`config.mk`:
```
export PLATFORM = ihp-sg13g2
export DESIGN_NAME = multicycle_sequencer
export DESIGN_NICKNAME = d
export VERILOG_FILES = /design/src/rtl/cpu_seq_pkg.sv /design/src/rtl/seq_watchdog.sv /design/src/rtl/multicycle_sequencer.sv
export SDC_FILE = /design/constraint.sdc
export NUM_CORES = 1
export LEC_CHECK = 0
export BUFFER_PORTS_ARGS = -buffer_cell sg13g2_buf_2
export CAP_MARGIN = 20
export CORE_MARGIN = 20
export CORE_UTILIZATION = 57
export CTS_CLUSTER_SIZE = 6
export DETAILED_ROUTE_END_ITERATION = 12
export GPL_TIMING_DRIVEN = 1
export PLACE_DENSITY = 0.82
export RECOVER_POWER = 25
export SYNTH_ARGS = -nofsm -noshare
export SYNTH_HDL_FRONTEND = slang
export SYNTH_SLANG_ARGS = --single-unit
```
`constraint.sdc`:
```
create_clock -name i_clk -period 1.73 [get_ports i_clk]
set_input_delay 0.2595 -clock i_clk [delete_from_list [all_inputs] [get_ports i_clk]]
set_output_delay 0.2595 -clock i_clk [all_outputs]
set_load 0.005 [all_outputs]
```
`src/rtl/cpu_seq_pkg.sv`:
```
// Shared types and constants for the multi-cycle sequencer.
package cpu_seq_pkg;

    // State encodings are visible on o_state, so the values are fixed.
    typedef enum logic [2:0] {
        ST_FETCH  = 3'd0,
        ST_DECODE = 3'd1,
        ST_EXEC   = 3'd2,
        ST_MEM    = 3'd3,
        ST_WB     = 3'd4,
        ST_HALT   = 3'd5,
        ST_ERROR  = 3'd6,
        ST_BOOT   = 3'd7
    } seq_state_e;

    // Cycles a memory request may wait without ack before the trap.
    localparam int unsigned MEM_TIMEOUT_DEF = 255;

    // Watchdog counter width; covers the full legal timeout range.
    localparam int unsigned WDOG_W = 16;

endpackage

```
`src/rtl/seq_watchdog.sv`:
```
// Memory-wait watchdog: clears on a state change, counts waiting cycles,
// and flags expiry when the count reaches the limit while still waiting.
module seq_watchdog
    import cpu_seq_pkg::*;
(
    input  logic              i_clk,
    input  logic              i_rst_n,
    input  logic              clear,
    input  logic              waiting,
    input  logic [WDOG_W-1:0] limit,
    output logic              expire
);

    logic [WDOG_W-1:0] cnt;

    // Wait counter; the sequencer leaves the waiting state at the limit,
    // so the counter never needs to saturate.
    always_ff @(posedge i_clk or negedge i_rst_n) begin
        if (!i_rst_n)
            cnt <= '0;
        else if (clear)
            cnt <= '0;
        else if (waiting)
            cnt <= cnt + 1'b1;
    end

    // Expiry only while still waiting, so an ack in the same cycle wins.
    always_comb begin
        expire = waiting && (cnt == limit);
    end

endmodule

```
`src/rtl/multicycle_sequencer.sv`:
```
// Multi-cycle RV32I sequencer: FETCH/DECODE/EXEC/MEM/WB with memory
// handshakes, stall gating, halt and watchdog traps.
// Optional feature macro: SEQ_PERF_CNT_EN adds cycle/retire counters.
module multicycle_sequencer
    import cpu_seq_pkg::*;
#(
    parameter int unsigned MEM_TIMEOUT = MEM_TIMEOUT_DEF
) (
    input  logic        i_clk,
    input  logic        i_rst_n,
    input  logic        i_stall,
    input  logic        i_is_load,
    input  logic        i_is_store,
    input  logic        i_rf_we,
    input  logic        i_is_halt,
    output logic        o_imem_req,
    input  logic        i_imem_ack,
    output logic        o_dmem_req,
    output logic        o_dmem_we,
    input  logic        i_dmem_ack,
    output logic        o_ir_load,
    output logic        o_rf_we,
    output logic        o_pc_update,
    output logic        o_retire,
    output logic        o_halted,
    output logic        o_error,
`ifdef SEQ_PERF_CNT_EN
    output logic [31:0] o_cycle_cnt,
    output logic [31:0] o_retire_cnt,
`endif
    output logic [2:0]  o_state
);

    localparam logic [WDOG_W-1:0] LIMIT = WDOG_W'(MEM_TIMEOUT);

    seq_state_e state_q, state_d;
    logic       wd_clear, wd_waiting, wd_expire;

    seq_watchdog u_wdog (
        .i_clk   (i_clk),
        .i_rst_n (i_rst_n),
        .clear   (wd_clear),
        .waiting (wd_waiting),
        .limit   (LIMIT),
        .expire  (wd_expire)
    );

    // Watchdog restarts on every state change, so it is zero on entry to
    // FETCH/MEM; it only advances while a request is left unacknowledged.
    always_comb begin
        wd_clear   = (state_d != state_q);
        wd_waiting = ((state_q == ST_FETCH) && !i_imem_ack) ||
                     ((state_q == ST_MEM)   && !i_dmem_ack);
    end

    // State register.
    always_ff @(posedge i_clk or negedge i_rst_n) begin
        if (!i_rst_n)
            state_q <= ST_BOOT;
        else
            state_q <= state_d;
    end

    // Next-state logic; stall is honoured only where no request is open.
    always_comb begin
        state_d = state_q;
        unique case (state_q)
            ST_BOOT:   state_d = ST_FETCH;
            ST_FETCH:  if (i_imem_ack)      state_d = ST_DECODE;
                       else if (wd_expire)  state_d = ST_ERROR;
            ST_DECODE: if (!i_stall)        state_d = i_is_halt ? ST_HALT : ST_EXEC;
            ST_EXEC:   if (!i_stall)        state_d = (i_is_load || i_is_store) ? ST_MEM : ST_WB;
            ST_MEM:    if (i_dmem_ack)      state_d = ST_WB;
                       else if (wd_expire)  state_d = ST_ERROR;
            ST_WB:     if (!i_stall)        state_d = ST_FETCH;
            ST_HALT:   state_d = ST_HALT;
            ST_ERROR:  state_d = ST_ERROR;
            default:   state_d = ST_ERROR;
        endcase
    end

    // Output decode; load+store together is treated as a load.
    always_comb begin
        o_imem_req  = (state_q == ST_FETCH);
        o_dmem_req  = (state_q == ST_MEM);
        o_dmem_we   = (state_q == ST_MEM) && i_is_store && !i_is_load;
        o_ir_load   = (state_q == ST_FETCH) && i_imem_ack;
        o_rf_we     = (state_q == ST_WB) && i_rf_we && !i_stall;
        o_pc_update = (state_q == ST_WB) && !i_stall;
        o_retire    = (state_q == ST_WB) && !i_stall;
        o_halted    = (state_q == ST_HALT);
        o_error     = (state_q == ST_ERROR);
        o_state     = state_q;
    end

`ifdef SEQ_PERF_CNT_EN
    logic [31:0] cyc_q, ret_q;
    logic        cyc_inc;

    // Counters report totals including the current cycle/retire.
    always_comb begin
        cyc_inc      = (state_q != ST_BOOT) && (state_q != ST_HALT) &&
                       (state_q != ST_ERROR);
        o_cycle_cnt  = cyc_q + {31'd0, cyc_inc};
        o_retire_cnt = ret_q + {31'd0, o_retire};
    end

    // Performance counter state; frozen in HALT/ERROR, wraps naturally.
    always_ff @(posedge i_clk or negedge i_rst_n) begin
        if (!i_rst_n) begin
            cyc_q <= '0;
            ret_q <= '0;
        end else begin
            cyc_q <= o_cycle_cnt;
            ret_q <= o_retire_cnt;
        end
    end
`endif

endmodule

```
==> results.sh <==
export IMPL_outcome="finished, final reports clean"
export IMPL_setup_viol=0
export IMPL_die_area_um2=10800
export IMPL_syn_area_um2=2330
export IMPL_root_buffer="buf_2"
export IMPL_synth_yosys_seq_area_share=0.399
export IMPL_ir_drop_mv=5.07
export IMPL_antenna_found_initial=0
export IMPL_area_delta_synth_final_pct=8.17
export IMPL_worstPathArrival_ns=1.50
export IMPL_antenna_left=0
export IMPL_ys_ff_latch=19
export IMPL_holdBufCountCts=0
export IMPL_fin_crit_ns=1.42
export IMPL_crit_start="u_wdog.cnt[0]"
export IMPL_metal4_usage=0
export IMPL_fp_row_count=16
export IMPL_gp_congestion=0.517
export IMPL_max_freq_ghz=0.705
export IMPL_syn_inst=144
export IMPL_grt_busiest_layer="Metal2"
export IMPL_ys_warnings_count=1
export IMPL_slew_viol_final=0
export IMPL_finalHoldViolCount=0
export IMPL_hold_slack_ns=0.315
export IMPL_wl_mm=4.06
export IMPL_worst_pin_slew_ns=0.281
export IMPL_max_clock_path_buffers=2
export IMPL_dpl_hpwl_mm=3.33
export IMPL_first_iter_violations=73
export IMPL_grt_max_degree=9
export IMPL_clk_pin_slew_ns=0.06
export IMPL_drcViolationCount=0
export IMPL_core_area_um2=3830
export IMPL_drv_fanout=0
export IMPL_min_from="i_imem_ack"
export IMPL_cp_required_ns=1.81
export IMPL_crit_fanout=8
export IMPL_mostFrequentLayoutCell="buf_2"
export IMPL_layout_common_cells="buf_2, and3_1, dfrbpq_1"
export IMPL_syn_area_per_cell_um2=16.2
export IMPL_metal2_usage=0.161
export IMPL_n_antenna_cell=0
export IMPL_portBuffers=20
export IMPL_hold_class="primary input to flop"
export IMPL_taps=0
export IMPL_timing_final_crit_share=0.820
export IMPL_dp_slack_ns=0.333
export IMPL_grt_pass1_wl_mm=6.87
export IMPL_clock_latency_ns=0.19
export IMPL_skew_ns=0.00498
export IMPL_synth_net_count=153
export IMPL_cts_resized=0
export IMPL_power_density_nw_per_um2=532
export IMPL_yosys_cell_types_count=29
export IMPL_grt_use_total=0.0566
export IMPL_die_w_um=104
export IMPL_floorplan_initialDensity=0.608
export IMPL_end_kind="flop"
export IMPL_cts_tree="built"
export IMPL_critPathKind="flop to flop"
export IMPL_grtUsagemetal3=0.0774
export IMPL_final_nets=182
export IMPL_numCtsBuffers=5
export IMPL_post_cts_setup_buffers=0
export IMPL_ioPinCount=21
export IMPL_wl_per_cell_um=23.6
export IMPL_max_cap_violations=0
export IMPL_worstSetupStartpointType="flop"
export IMPL_first_global_vias=1128
export IMPL_fin_tns_setup_ns=0
export IMPL_viasPerCell=6.31
export IMPL_dr_pass1_iters=4
export IMPL_cts_sinks=19
export IMPL_grt_overflow=0
export IMPL_relSlewSlack=0.888
export IMPL_vias=1086
export IMPL_leakagePower_nw=92.7
export IMPL_drive_above_1_share=0.169
export IMPL_die_h_um=104
export IMPL_grt_setup_unrepaired="no"
export IMPL_htreeDepth=2
export IMPL_r2r_start="u_wdog.cnt[0]"
export IMPL_setup_ws_ns=0.311
## cells by family (layout without fill, tap and decap cells)
kind of cell | Yosys count | count (layout) | synth area share
flops | 19 | 19 | 0.399
simple gates | 79 | 79 | 0.369
buf+inv | 16 | 44 | 0.0685
compound gates | 14 | 14 | 0.0638
xor+xnor | 16 | 16 | 0.0996
## final timing paths
check	endpoint	slack [ns]	cells past startpoint
min in group asynchronous	u_wdog.cnt[14]	0.35	1
setup reg to reg	u_wdog.cnt[5]	0.31	6
max in group asynchronous	u_wdog.cnt[10]	0.87	3
hold reg to reg	o_state[0]	0.37	1
setup / recovery	u_wdog.cnt[5]	0.31	6
hold / removal	o_state[1]	0.32	3
## per-stage QoR
| stage | util | area (µm²) | std cells | power [mW] |
|---|---|---|---|---|
| 2_1_floorplan | - | 2330 | 144 | 1.08 |
| 3_3_place_gp | 0.646 | 2470 | 166 | 1.18 |
| 3_5_place_dp | 0.646 | 2470 | 166 | 1.20 |
| 4_1_cts | 0.659 | 2530 | 172 | 1.34 |
| 5_1_grt | 0.658 | 2520 | 172 | 1.43 |
| 6_report | 0.658 | 2520 | 172 | 1.34 |
## sequential cells by signal, indices dropped and copies added, names as in the netlist
register    flops
u_wdog.cnt     16
o_state         3
## Yosys cell counts
master,instances,area (µm²)
xnor2_1,15,218
buf_2,4,36.3
nor2_1,4,29.0
and4_1,2,29.0
buf_4,2,29.0
nand2_1,7,50.8
nor4_1,2,21.8
or4_1,1,14.5
nand4_1,9,98.0
nor4_2,4,87.1
or2_1,3,27.2
a221oi_1,2,29.0
a21oi_1,3,27.2
nor3_1,5,45.4
nand3b_1,1,12.7
o21ai_1,5,45.4
buf_8,2,47.2
or3_1,1,12.7
nand3_1,7,63.5
and3_1,19,241
buf_1,2,14.5
inv_1,6,32.7
xor2_1,1,14.5
nor2b_1,5,45.4
nand2b_1,4,36.3
a22oi_1,3,32.5
and2_1,5,45.4
a21oi_2,1,14.5
dfrbpq_1,19,931
## worst max-delay path, stage by stage (launching register included)
cell	delay [ns]
dfrbpq_1	0.23
and4_1	0.25
nand4_1	0.28
a221oi_1	0.23
nor4_2	0.08
buf_1	0.14
and3_1	0.10
## routing by layer
metal / vias up / routed length [µm]
Metal1: 582 / -
Metal2: 479 / 2400
Metal3: 25 / 1580
Metal4: 0 / 81
Metal5: - / 0
## where the power goes
group	internal [mW]	switching, mW	total (mW)
Sequential	0.644	0.0347	0.679
Clock	0.0591	0.0901	0.149
Combinational	0.196	0.318	0.514
## cell type report
type	instances	area, µm²
Timing Repair Buffer	32	267
Inverter	6	32.7
Clock inverter	1	5.44
Sequential cell	19	931
Multi-Input combinational cell	109	1240
Clock buffer	5	45.4
Fill cell	202	1310
Power figures use the tool's default switching activity.
